File: config.mk
export PLATFORM = ihp-sg13g2
export DESIGN_NAME = traffic_intersection_controller
export DESIGN_NICKNAME = d
export VERILOG_FILES = /design/src/rtl/traffic_pkg.sv /design/src/rtl/traffic_rr_arbiter.sv /design/src/rtl/traffic_intersection_controller.sv
export SDC_FILE = /design/constraint.sdc
export NUM_CORES = 1
export LEC_CHECK = 0
export ABC_AREA = 1
export ABC_CLOCK_PERIOD_IN_PS = 1350
export BUFFER_PORTS_ARGS = -buffer_cell sg13g2_buf_4
export CAP_MARGIN = 20
export CORE_AREA = 20 20 83 86
export DETAILED_ROUTE_END_ITERATION = 10
export DIE_AREA = 0 0 103 106
export GPL_ROUTABILITY_DRIVEN = 0
export HOLD_SLACK_MARGIN = 0.1
export MAX_ROUTING_LAYER = Metal4
export PLACE_DENSITY = 0.69
export SLEW_MARGIN = 40
export SYNTH_ARGS = -nofsm -noshare
export SYNTH_HDL_FRONTEND = slang
export SYNTH_SLANG_ARGS = --single-unit
File: constraint.sdc
create_clock -name clk -period 1.35 [get_ports clk]
set_clock_uncertainty 0.1 [all_clocks]
set_input_delay 0 -clock clk [delete_from_list [all_inputs] [get_ports clk]]
set_output_delay 0 -clock clk [all_outputs]
set_load 0.05 [all_outputs]
File: src/rtl/traffic_pkg.sv
// Shared types and helpers for the intersection controller family.
package traffic_pkg;

   // Controller phases; 3 bits leaves room for future phases.
   typedef enum logic [2:0] {
      ST_ALL_RED    = 3'd0,
      ST_RED_YELLOW = 3'd1,
      ST_GREEN      = 3'd2,
      ST_YELLOW     = 3'd3,
      ST_FLASH      = 3'd4
   } state_e;

   // Bit positions inside a per-approach lamp vector.
   localparam int LAMP_RED    = 0;
   localparam int LAMP_YELLOW = 1;
   localparam int LAMP_GREEN  = 2;
   localparam int LAMP_W      = 3;

   // Next approach index in round-robin order, wrapping at n.
   function automatic int rr_next(input int idx, input int n);
      return (idx + 1 >= n) ? 0 : idx + 1;
   endfunction

endpackage

File: src/rtl/traffic_rr_arbiter.sv
// Combinational round-robin picker: first demanding approach after the
// current one, with the current one searched last.
module traffic_rr_arbiter
   import traffic_pkg::*;
#(
   parameter int N_DIR = 2,
   parameter int DW    = (N_DIR > 1) ? $clog2(N_DIR) : 1
) (
   input  logic [N_DIR-1:0] demand,
   input  logic [DW-1:0]    active_dir,
   output logic [DW-1:0]    next_dir,
   output logic             any_demand
);

   // Walk the ring starting one past active_dir; keep the first hit.
   always_comb begin
      int idx;
      next_dir   = active_dir;
      any_demand = 1'b0;
      idx        = int'(active_dir);
      for (int k = 0; k < N_DIR; k++) begin
         idx = rr_next(idx, N_DIR);
         if (!any_demand && demand[idx[DW-1:0]]) begin
            any_demand = 1'b1;
            next_dir   = idx[DW-1:0];
         end
      end
   end

endmodule

File: src/rtl/traffic_intersection_controller.sv
// N-approach intersection controller: one approach served at a time,
// all-red clearance, demand-driven round robin, rest-on-green,
// latched pedestrian requests with walk, and flashing-yellow night mode.
module traffic_intersection_controller
   import traffic_pkg::*;
#(
   parameter int N_DIR        = 2,
   parameter int ALL_RED_T    = 2,
   parameter int RED_YELLOW_T = 1,
   parameter int GREEN_T      = 4,
   parameter int YELLOW_T     = 2,
   parameter int PED_T        = 2,
   parameter int FLASH_T      = 3
) (
   input  logic                     clk,
   input  logic                     reset_n,
   input  logic [N_DIR-1:0]         car_req,
   input  logic [N_DIR-1:0]         ped_req,
   input  logic                     flash_mode,
   output logic [N_DIR-1:0]         red,
   output logic [N_DIR-1:0]         yellow,
   output logic [N_DIR-1:0]         green,
   output logic [N_DIR-1:0]         walk,
   output logic [$clog2(N_DIR)-1:0] active_dir
);

   localparam int DW    = $clog2(N_DIR);
   localparam int T_M1  = (ALL_RED_T > RED_YELLOW_T) ? ALL_RED_T : RED_YELLOW_T;
   localparam int T_M2  = (T_M1 > GREEN_T) ? T_M1 : GREEN_T;
   localparam int T_M3  = (T_M2 > YELLOW_T) ? T_M2 : YELLOW_T;
   localparam int T_MAX = (T_M3 > FLASH_T) ? T_M3 : FLASH_T;
   localparam int CW    = $clog2(T_MAX + 1);

   localparam logic [CW-1:0] ALL_RED_C    = CW'(ALL_RED_T);
   localparam logic [CW-1:0] RED_YELLOW_C = CW'(RED_YELLOW_T);
   localparam logic [CW-1:0] GREEN_C      = CW'(GREEN_T);
   localparam logic [CW-1:0] YELLOW_C     = CW'(YELLOW_T);
   localparam logic [CW-1:0] FLASH_C      = CW'(FLASH_T);
   // Walk is lit while the green counter is still above this value.
   localparam logic [CW-1:0] WALK_END_C   = CW'(GREEN_T - PED_T);
   localparam logic [DW-1:0] LAST_DIR     = DW'(N_DIR - 1);

   generate
      if (N_DIR < 2 || N_DIR > 8) begin : g_bad_ndir
         $error("traffic_intersection_controller: N_DIR must be in 2..8");
      end
      if (ALL_RED_T < 1 || RED_YELLOW_T < 1 || GREEN_T < 1 || YELLOW_T < 1 ||
          PED_T < 1 || FLASH_T < 1) begin : g_bad_time
         $error("traffic_intersection_controller: all durations must be >= 1");
      end
      if (PED_T > GREEN_T) begin : g_bad_ped
         $error("traffic_intersection_controller: PED_T must not exceed GREEN_T");
      end
   endgenerate

   state_e           state_q, state_d;
   logic [CW-1:0]    cnt_q, cnt_d;
   logic [DW-1:0]    dir_q, dir_d;
   logic [N_DIR-1:0] ped_pend_q, ped_pend_d;
   logic             walk_q, walk_d;
   logic             flash_on_q, flash_on_d;

   logic [N_DIR-1:0] demand;
   logic [N_DIR-1:0] dir_onehot;
   logic             other_demand;
   logic             expire;
   logic             walk_on;
   logic [DW-1:0]    next_dir;
   logic             any_demand;

   assign demand       = car_req | ped_pend_q;
   assign dir_onehot   = {{(N_DIR-1){1'b0}}, 1'b1} << dir_q;
   assign other_demand = |(demand & ~dir_onehot);
   assign expire       = (cnt_q == CW'(1));
   assign walk_on      = walk_q && (state_q == ST_GREEN) && (cnt_q > WALK_END_C);
   assign active_dir   = dir_q;

   traffic_rr_arbiter #(
      .N_DIR (N_DIR),
      .DW    (DW)
   ) u_arb (
      .demand     (demand),
      .active_dir (dir_q),
      .next_dir   (next_dir),
      .any_demand (any_demand)
   );

   // Next-state, timer reload and pedestrian latch logic.
   always_comb begin
      state_d    = state_q;
      cnt_d      = cnt_q - CW'(1);
      dir_d      = dir_q;
      walk_d     = walk_q;
      flash_on_d = flash_on_q;
      // Presses are ignored on an approach whose walk lamp is already lit.
      ped_pend_d = ped_pend_q | (ped_req & ~walk);
      case (state_q)
         ST_ALL_RED: begin
            if (expire) begin
               if (flash_mode) begin
                  state_d    = ST_FLASH;
                  cnt_d      = FLASH_C;
                  flash_on_d = 1'b1;
               end else if (any_demand) begin
                  state_d = ST_RED_YELLOW;
                  cnt_d   = RED_YELLOW_C;
                  dir_d   = next_dir;
               end else begin
                  cnt_d = ALL_RED_C;
               end
            end
         end
         ST_RED_YELLOW: begin
            if (expire) begin
               state_d           = ST_GREEN;
               cnt_d             = GREEN_C;
               // Walk only if a request was already latched; entry consumes it.
               walk_d            = ped_pend_q[dir_q];
               ped_pend_d[dir_q] = 1'b0;
            end
         end
         ST_GREEN: begin
            if (expire) begin
               walk_d = 1'b0;
               if (flash_mode || other_demand) begin
                  state_d = ST_YELLOW;
                  cnt_d   = YELLOW_C;
               end else begin
                  cnt_d = GREEN_C;
               end
            end
         end
         ST_YELLOW: begin
            if (expire) begin
               state_d = ST_ALL_RED;
               cnt_d   = ALL_RED_C;
            end
         end
         ST_FLASH: begin
            if (!flash_mode) begin
               // Leave via all-red with approach 0 next in line.
               state_d    = ST_ALL_RED;
               cnt_d      = ALL_RED_C;
               dir_d      = LAST_DIR;
               flash_on_d = 1'b0;
            end else if (expire) begin
               cnt_d      = FLASH_C;
               flash_on_d = ~flash_on_q;
            end
         end
         default: begin
            state_d = ST_ALL_RED;
            cnt_d   = ALL_RED_C;
         end
      endcase
   end

   // State, timer, grant and pedestrian registers with synchronous reset.
   always_ff @(posedge clk) begin
      if (!reset_n) begin
         state_q    <= ST_ALL_RED;
         cnt_q      <= ALL_RED_C;
         dir_q      <= LAST_DIR;
         ped_pend_q <= '0;
         walk_q     <= 1'b0;
         flash_on_q <= 1'b0;
      end else begin
         state_q    <= state_d;
         cnt_q      <= cnt_d;
         dir_q      <= dir_d;
         ped_pend_q <= ped_pend_d;
         walk_q     <= walk_d;
         flash_on_q <= flash_on_d;
      end
   end

   generate
      for (genvar gi = 0; gi < N_DIR; gi++) begin : g_lamp
         logic [LAMP_W-1:0] lamp;
         logic              is_active;

         assign is_active = (dir_q == DW'(gi));

         // Moore lamp decode for this approach.
         always_comb begin
            lamp           = '0;
            lamp[LAMP_RED] = 1'b1;
            if (state_q == ST_FLASH) begin
               lamp              = '0;
               lamp[LAMP_YELLOW] = flash_on_q;
            end else if (is_active) begin
               case (state_q)
                  ST_RED_YELLOW: begin
                     lamp[LAMP_RED]    = 1'b1;
                     lamp[LAMP_YELLOW] = 1'b1;
                  end
                  ST_GREEN: begin
                     lamp             = '0;
                     lamp[LAMP_GREEN] = 1'b1;
                  end
                  ST_YELLOW: begin
                     lamp              = '0;
                     lamp[LAMP_YELLOW] = 1'b1;
                  end
                  default: lamp[LAMP_RED] = 1'b1;
               endcase
            end
         end

         assign red[gi]    = lamp[LAMP_RED];
         assign yellow[gi] = lamp[LAMP_YELLOW];
         assign green[gi]  = lamp[LAMP_GREEN];
         assign walk[gi]   = walk_on && is_active;
      end
   endgenerate

endmodule
==> flow_metrics.tcl, run 1 <==
set metrics [dict create \
    avgSynthCellArea_sq_um 12.4 \
    die_h_um 106 \
    endpoint_kind "primary output" \
    gr-total-overflow 0 \
    wl_per_cell_um 19.0 \
    worst_pin_slew_ps 269 \
    cts_tree "done" \
    switchingPower_mw 0.553 \
    cap_violations 0 \
    yosysUniqueCellTypes 21 \
    grt_usage_pct 5.66 \
    clock-sinks 11 \
    rsz0062_at_grt "no" \
    crit_arrival_ps 1120 \
    diodes 0 \
    ys_seq_area_share_pct 36.0 \
    drtIter0Drc 55 \
    combinationalPowerShare_pct 46.6 \
    cts_made_buffers 3 \
    drive_above_1_share_pct 25.0 \
    yosys_warnings 1 \
    h-tree-depth 1 \
    drt-metal2-wl_um 1540 \
    rows 16 \
    holdCritPathClass "reg -> reg" \
    critPathMaxFanout 5 \
    clkLatencyLatePin_ps 170 \
    grt_pass1_wl_um 4920 \
    place_hpwl_um 2420 \
    p_leak_nw 125 \
    syn2layout_area_growth_pct 28.5 \
    layout_common_cells "nand2_1 (19), nor2_1 (15), buf_4 (15)" \
    clk_pin_slew_ps 70 \
    nets 164 \
    power.density_nw_per_um2 728 \
    clockRootBuffer "buf_2" \
    n_fill_cell 231 \
    maxSlewHeadroom_pct 89.3 \
    fin_util_pct 51.0 \
    nWellTaps 0 \
    holdWs_ps 228 \
    metal4_length_um 168 \
    crit_type "reg -> out" \
    viasPerCell 5.58 \
    fmax_mhz 821 \
    clkPwrFrac_pct 8.6 \
    wl_um 2960 \
    status "complete, no violations" \
    grt_max_degree 9 \
    fp.dieArea_sq_um 10900 \
    post-cts-setup-buffers 0 \
    setup_viol 0 \
    worst_setup_path_start_kind "flop" \
    pwr-share-seq_pct 44.8 \
    core_sq_um 3770 \
    die_x_um 103 \
    swShare_pct 39.5 \
    vdd_drop_max_uv 4930 \
    hold_viol_final 0 \
    num_vias 871 \
    worstPathRequired_ps 1250 \
    antenna_found_initial 0 \
    p_int_mw 0.846 \
    grt_pass1_vias 883 \
    netlist_area_sq_um 1500 \
    start_util_pct 39.7 \
    io_pins 16 \
    dr.pass1.iters 4 \
    drv_fanout 0 \
    cts_buffer_depth 2 \
    drv_slew 0 \
    ant_nets 0 \
    drc 0 \
    syn_inst 121 \
    fin_setup_tns_ps 0 \
    post-route-min-period_ps 1220 \
    io_buffers 15 \
    finalCritPeriodShare_pct 90.2 \
    wl_metal3_um 1260 \
    final_common_cell "nand2_1" \
    yosys_register_bits 11 \
]
-- synth_stat cells --
cell type / instances / area (sq um)
nor3_2: 6 / 98.0
nand3_1: 8 / 72.6
nor2_1: 16 / 116
a22oi_1: 1 / 10.8
a21oi_2: 1 / 14.5
nand2b_1: 1 / 9.07
a21oi_1: 10 / 90.7
nor3_1: 5 / 45.4
inv_2: 2 / 14.5
o21ai_1: 13 / 118
nand2_1: 19 / 138
tiehi: 1 / 7.26
dfrbpq_1: 11 / 539
nor2_2: 4 / 43.5
inv_1: 13 / 70.8
inv_4: 2 / 21.8
and2_1: 1 / 9.07
xnor2_1: 1 / 14.5
nor2b_1: 2 / 18.1
nor2b_2: 1 / 12.7
nand2_2: 3 / 32.7
-- power groups by stage --
stage	Combinational, mW	Sequential [mW]	Clock (mW)
4_1_cts	0.653	0.626	0.130
5_1_grt	0.724	0.634	0.141
2_1_floorplan	0.470	0.633	0
6_report	0.653	0.626	0.121
3_5_place_dp	0.639	0.636	0
3_3_place_gp	0.631	0.637	0
-- flip-flops by register name, summed over array words and instances, names as in the netlist --
signal,flops
ped_pend_q,2
active_dir,1
state_q,3
walk_q,1
flash_on_q,1
cnt_q,3
-- worst paths after layout --
| kind | start | end | slack, ps | depth (start not counted) |
|---|---|---|---|---|
| worst min register to register | ped_pend_q[0] | ped_pend_q[0] | 230 | 2 |
| worst min-delay path | ped_pend_q[0] | ped_pend_q[0] | 230 | 2 |
| worst max-delay path | state_q[1] | walk[0] | 130 | 7 |
| worst max register to register | state_q[2] | walk_q | 180 | 7 |
-- through the flow --
step	instances	instance area, sq um	power [mW]	setup WS, ps
2_1_floorplan	131	1570	1.10	57.5
3_3_place_gp	146	1790	1.27	188
3_5_place_dp	146	1790	1.27	200
4_1_cts	156	1920	1.41	90.7
5_1_grt	156	1920	1.50	39.0
6_report	156	1920	1.40	133
-- worst max-delay path: stages (launching register included) --
cell and delay, ps:
dfrbpq_1 250, inv_1 70, nor3_2 150, inv_2 100, nor2_1 110, nand2_1 100
inv_1 50, buf_4 120
-- layout make-up --
| class | count | area (sq um) | share of cell area (%) |
|---|---|---|---|
| flip-flops and latches | 11 | 539 | 28.0 |
| clock inverters | 1 | 5.44 | 0.283 |
| inverters | 17 | 109 | 5.66 |
| tie cells | 11 | 79.8 | 4.15 |
| multi-input cells | 92 | 847 | 44.1 |
| repair buffers | 21 | 316 | 16.4 |
| clock buffers | 3 | 27.2 | 1.42 |
-- cell families after synthesis --
group	count (synthesis)	share of synthesized area, %
buffers and inverters	17	7.15
DFF	11	36.0
other	1	0.485
and+or+nand+nor	66	39.8
xor gates and xnor gates	1	0.970
AOI/OAI and AO/OA	25	15.6
-- metal layers --
layer   GRT usage (%)  share of wire, %
Metal3           6.16                42
Metal2           10.6                52
Metal4              0               5.7
Metal5              -                 0
-- what timing repair did --
item                                   CTS  global route
endpoints found under the hold margin   11             0
hold buffers                             6             0
gates resized for setup                  0             1
setup endpoints to repair                0             1
(Power assumes the default switching activity.)
==> run 2: changes to the inputs <==
--- a/config.mk
+++ b/config.mk
@@ -7,11 +7,11 @@
 export LEC_CHECK = 0
 export ABC_AREA = 1
 export ABC_CLOCK_PERIOD_IN_PS = 1350
-export BUFFER_PORTS_ARGS = -buffer_cell sg13g2_buf_4
+export BUFFER_PORTS_ARGS = -buffer_cell sg13g2_buf_2
 export CAP_MARGIN = 20
-export CORE_AREA = 20 20 83 86
+export CORE_AREA = 22 22 85 88
 export DETAILED_ROUTE_END_ITERATION = 10
-export DIE_AREA = 0 0 103 106
+export DIE_AREA = 0 0 107 110
 export GPL_ROUTABILITY_DRIVEN = 0
 export HOLD_SLACK_MARGIN = 0.1
 export MAX_ROUTING_LAYER = Metal4
==> run 2 against run 1 <==
Effect of this change: worst hold slack worse by 100 ps; via count is 0.69% lower; combinational power shrank 4.1%; register-to-register slack is essentially flat; sequential power about the same; critical path depth stayed put; sequential cell count did not move; die area is 7.8% higher; setup slack worse by 2.0 ps; routed wire length up 5.2%; global-route usage fell by 0.41 points; total power fell by 2.1%.
==> flow_metrics.tcl, run 2 (synthesis gave the netlist of run 1 again) <==
set metrics [dict create \
    status "complete, no violations" \
    startpoint "state_q[1]" \
    grt_pass1_vias 824 \
    cts_buffer_depth 2 \
    io_buffers 15 \
    pre_cts_ws_ps 215 \
    dr.pass1.iters 4 \
    cts_made_buffers 3 \
    placed_cell_area_sq_um 1710 \
    wl_um 3120 \
    clockRootBuffer "buf_2" \
    setup_viol 0 \
    p_leak_nw 144 \
    reg_top3 "cnt_q (3), state_q (3), ped_pend_q (2)" \
    finalCritPeriodShare_pct 90.3 \
    maxSlewHeadroom_pct 88.9 \
    clock-sinks 11 \
    core_sq_um 4040 \
    start_util_pct 37.0 \
    timing.rr.end "state_q[0]" \
    cap_violations 0 \
    crit_arrival_ps 1120 \
    worst_setup_path_start_kind "flop" \
    fp.dieArea_sq_um 11800 \
    nWellTaps 0 \
    multiInputGateArea_sq_um 847 \
    antenna_found_initial 0 \
    drtIter0Drc 76 \
    num_vias 865 \
    clk_pin_slew_ps 60 \
    grt_pass1_wl_um 4850 \
    rows 17 \
    drv_fanout 0 \
    clkLatencyLatePin_ps 160 \
    endpoint_kind "primary output" \
    io_pins 16 \
    worst_pin_slew_ps 278 \
    wl_per_cell_um 20.1 \
    dpl.cell_count 146 \
    holdWs_ps 125 \
    holdCritPathClass "in -> reg" \
    syn2layout_area_growth_pct 21.8 \
    crit_type "reg -> out" \
    r2r_cells 8 \
    fin_util_pct 45.1 \
    h-tree-depth 1 \
    critPathMaxFanout 5 \
    worstPathRequired_ps 1250 \
    viasPerCell 5.58 \
    grt_usage_pct 5.25 \
    regArea_sq_um 539 \
    final_cell_area_sq_um 1820 \
    r2r_slack_ps 180 \
    vdd_drop_max_uv 7940 \
    drive_above_1_share_pct 24.5 \
    final_common_cell "nand2_1" \
    drc 0 \
    gr-total-overflow 0 \
    die_h_um 110 \
    rsz0062_at_grt "no" \
    ant_nets 0 \
    hold_viol_final 0 \
    endpoint "walk[0]" \
    place_hpwl_um 2510 \
    die_x_um 107 \
    diodes 0 \
    timing.rr.start "state_q[0]" \
    power_mw 1.37 \
    cts_tree "done" \
    n_fill_cell 266 \
    layout_common_cells "nand2_1 (19), buf_2 (18), nor2_1 (15)" \
    drv_slew 0 \
    fin_setup_tns_ps 0 \
    stdcell_count 155 \
    grt_max_degree 9 \
    cts_resized 0 \
    power.density_nw_per_um2 751 \
    setup_ws_ps 131 \
    nets 163 \
    post-route-min-period_ps 1220 \
    fmax_mhz 820 \
]
## run 2: changes by cell type in the layout (fill, tap and decap cells not counted)
cell           delta
buf_2            +15
inv_1             +1
inv_2             -1
buf_4            -15
dlygate4sd3_1     -1
## run 2: area by class of cell
class | instances | area share (%)
timing repair buffer | 20 | 11.9
clock inverter | 1 | 0.299
sequential | 11 | 29.6
inverter | 17 | 5.87
tie | 11 | 4.38
multi-input combinational | 92 | 46.5
clock buffer | 3 | 1.49
## run 2: worst min path at each step
| stage | from | end | cells past startpoint |
|---|---|---|---|
| after floorplan | reset_n | active_dir | 1 |
| after global placement | ped_req[0] | ped_pend_q[0] | 3 |
| after detailed placement | ped_req[0] | ped_pend_q[0] | 3 |
| after CTS | car_req[0] | cnt_q[0] | 5 |
| after global routing | car_req[0] | cnt_q[0] | 5 |
| final | car_req[0] | cnt_q[0] | 5 |
## run 2: critical path, cell delays in order (launching register included)
cell,delay (ps)
dfrbpq_1,250
inv_1,70
nor3_2,130
inv_1,140
nor2_1,100
nand2_1,80
inv_1,40
buf_2,140
## run 2: layer usage
layer   track usage, %  up-vias  routed length [um]
Metal5               -        -                   0
Metal4               0        0                 119
Metal3            4.52       32                1050
Metal2            11.4      373                1940
Metal1               -      460                   -
## run 2: report_power, final
| part | switching [mW] | internal [mW] |
|---|---|---|
| registers | 0.0715 | 0.558 |
| clock network | 0.0675 | 0.0467 |
| logic | 0.413 | 0.213 |
## run 2: repair_timing
item / 4_1_cts / 5_1_grt
hold buffers: 5 / 0
endpoints found under the hold margin: 11 / 0
endpoints found under the setup margin: 0 / 0
setup buffers: 0 / 0
==> run 3: changes to the inputs <==
--- a/config.mk
+++ b/config.mk
@@ -13,6 +13,7 @@
 export DETAILED_ROUTE_END_ITERATION = 10
 export DIE_AREA = 0 0 107 110
 export GPL_ROUTABILITY_DRIVEN = 0
+export GPL_TIMING_DRIVEN = 0
 export HOLD_SLACK_MARGIN = 0.1
 export MAX_ROUTING_LAYER = Metal4
 export PLACE_DENSITY = 0.69
==> run 3 against run 2 <==
Effect of this change: combinational power decreased by 2%; cell count unchanged; total power decreased by 0.77%; die area unchanged; sequential cell count unchanged; global-route usage about the same; clock-buffer cell count unchanged; setup slack worse by 34 ps; core utilization unchanged; non-clock buffer count stayed put; critical endpoint unchanged.
==> flow_metrics.tcl, run 3 (synthesis gave the netlist of run 1 again) <==
set metrics [dict create \
    path_cells "inv_1 -> nor3_2 -> inv_1 -> nor2_1 -> nand2_1 -> inv_1 -> buf_2" \
    drv_slew 0 \
    dr.pass1.iters 4 \
    pre_cts_ws_ps 212 \
    rsz0062_at_grt "no" \
    clockRootBuffer "buf_2" \
    worst_pin_slew_ps 258 \
    clk_pin_slew_ps 60 \
    layout_common_cells "nand2_1 (19), buf_2 (18), nor2_1 (15)" \
    drive_above_1_share_pct 24.5 \
    h-tree-depth 1 \
    r2r_cells 8 \
    timing.rr.end "state_q[0]" \
    drtIter0Drc 47 \
    status "complete, no violations" \
    gr-total-overflow 0 \
    grt_pass1_wl_um 4890 \
    setup_ws_ps 96.9 \
    fp.dieArea_sq_um 11800 \
    reg_top3 "cnt_q (3), state_q (3), ped_pend_q (2)" \
    fmax_mhz 798 \
    nWellTaps 0 \
    rows 17 \
    start_util_pct 37.0 \
    crit_path_frequent_cell "inv_1" \
    num_vias 858 \
    antenna_found_initial 0 \
    grt_pass1_vias 833 \
    clock-sinks 11 \
    die_h_um 110 \
    holdCritPathClass "in -> reg" \
    nets 163 \
    setup_viol 0 \
    vdd_drop_max_uv 4170 \
    p_leak_nw 140 \
    holdPathStages 5 \
    cap_violations 0 \
    worst_setup_path_start_kind "flop" \
    r2r_slack_ps 200 \
    viasPerCell 5.54 \
    endpoint_kind "primary output" \
    post-cts-setup-buffers 0 \
    io_buffers 15 \
    core_sq_um 4040 \
    clkLatencyLatePin_ps 170 \
    io_pins 16 \
    syn2layout_area_growth_pct 21.8 \
    worstPathRequired_ps 1250 \
    power.density_nw_per_um2 745 \
    grt_usage_pct 5.24 \
    hold_viol_final 0 \
    critPathSlowestCell "dfrbpq_1" \
    maxSlewHeadroom_pct 89.7 \
    place_hpwl_um 2350 \
    cts_tree "done" \
    critPathMaxFanout 5 \
    drv_fanout 0 \
    grt_max_degree 9 \
    die_x_um 107 \
    max_stage_delay_ps 250 \
    diodes 0 \
    ant_nets 0 \
    crit_type "reg -> out" \
    startpoint "state_q[1]" \
    cts_buffer_depth 2 \
    cts_made_buffers 3 \
    drc 0 \
    wl_per_cell_um 18.9 \
    final_common_cell "nand2_1" \
    crit_arrival_ps 1150 \
    endpoint "walk[0]" \
    fin_setup_tns_ps 0 \
    wl_um 2920 \
    timing.rr.start "state_q[0]" \
    post-route-min-period_ps 1250 \
    finalCritPeriodShare_pct 92.8 \
]
## run 3: how the worst min path moves through the flow
| stage | from | endpoint | slack, ps |
|---|---|---|---|
| 6_report | car_req[0] | cnt_q[0] | 130 |
| 5_1_grt | car_req[0] | cnt_q[0] | 130 |
| 4_1_cts | car_req[0] | cnt_q[0] | 120 |
| 3_5_place_dp | ped_req[0] | ped_pend_q[0] | 100 |
| 3_3_place_gp | ped_req[0] | ped_pend_q[0] | 100 |
| 2_1_floorplan | reset_n | active_dir | -10 |
## run 3: cell type report
type                            count  area [sq um]
Fill cell                         281          2220
Multi-Input combinational cell     92           847
Sequential cell                    11           539
Timing Repair Buffer               20           218
Inverter                           17           107
Tie cell                           11          79.8
Clock buffer                        3          27.2
Clock inverter                      1          5.44
## run 3: repair_timing
item,CTS,global route
resized for setup,0,0
hold buffers,5,0
setup endpoints to repair,0,0
hold endpoints to repair,11,0
## run 3: metrics by stage
stage | instances | utilization, % | power [mW] | hold WS (ps) | cell area (sq um)
finish | 155 | 45.1 | 1.36 | 127 | 1820
CTS | 155 | 45.1 | 1.37 | 121 | 1820
global placement | 146 | 42.3 | 1.23 | 101 | 1710
detailed placement | 146 | 42.3 | 1.24 | 104 | 1710
floorplan | 131 | - | 1.10 | -13.2 | 1570
global route | 155 | 45.1 | 1.46 | 130 | 1820
## run 3: where the power goes
group	internal (mW)	switching (mW)
registers	0.558	0.0697
logic	0.213	0.403
clock network	0.0467	0.0687
total	0.817	0.542
## run 3: critical path: cells and delay by family (launching register included)
family	cells	cell delay [ps]
flops	1	250
buf+inv	4	390
simple gates	3	350
## run 3: layer usage
metal	up-vias	routed length, um	GRT usage [%]
Metal2	383	1810	11.2
Metal3	16	1040	4.65
Metal5	-	0	-
Metal1	459	-	-
Metal4	0	75	0
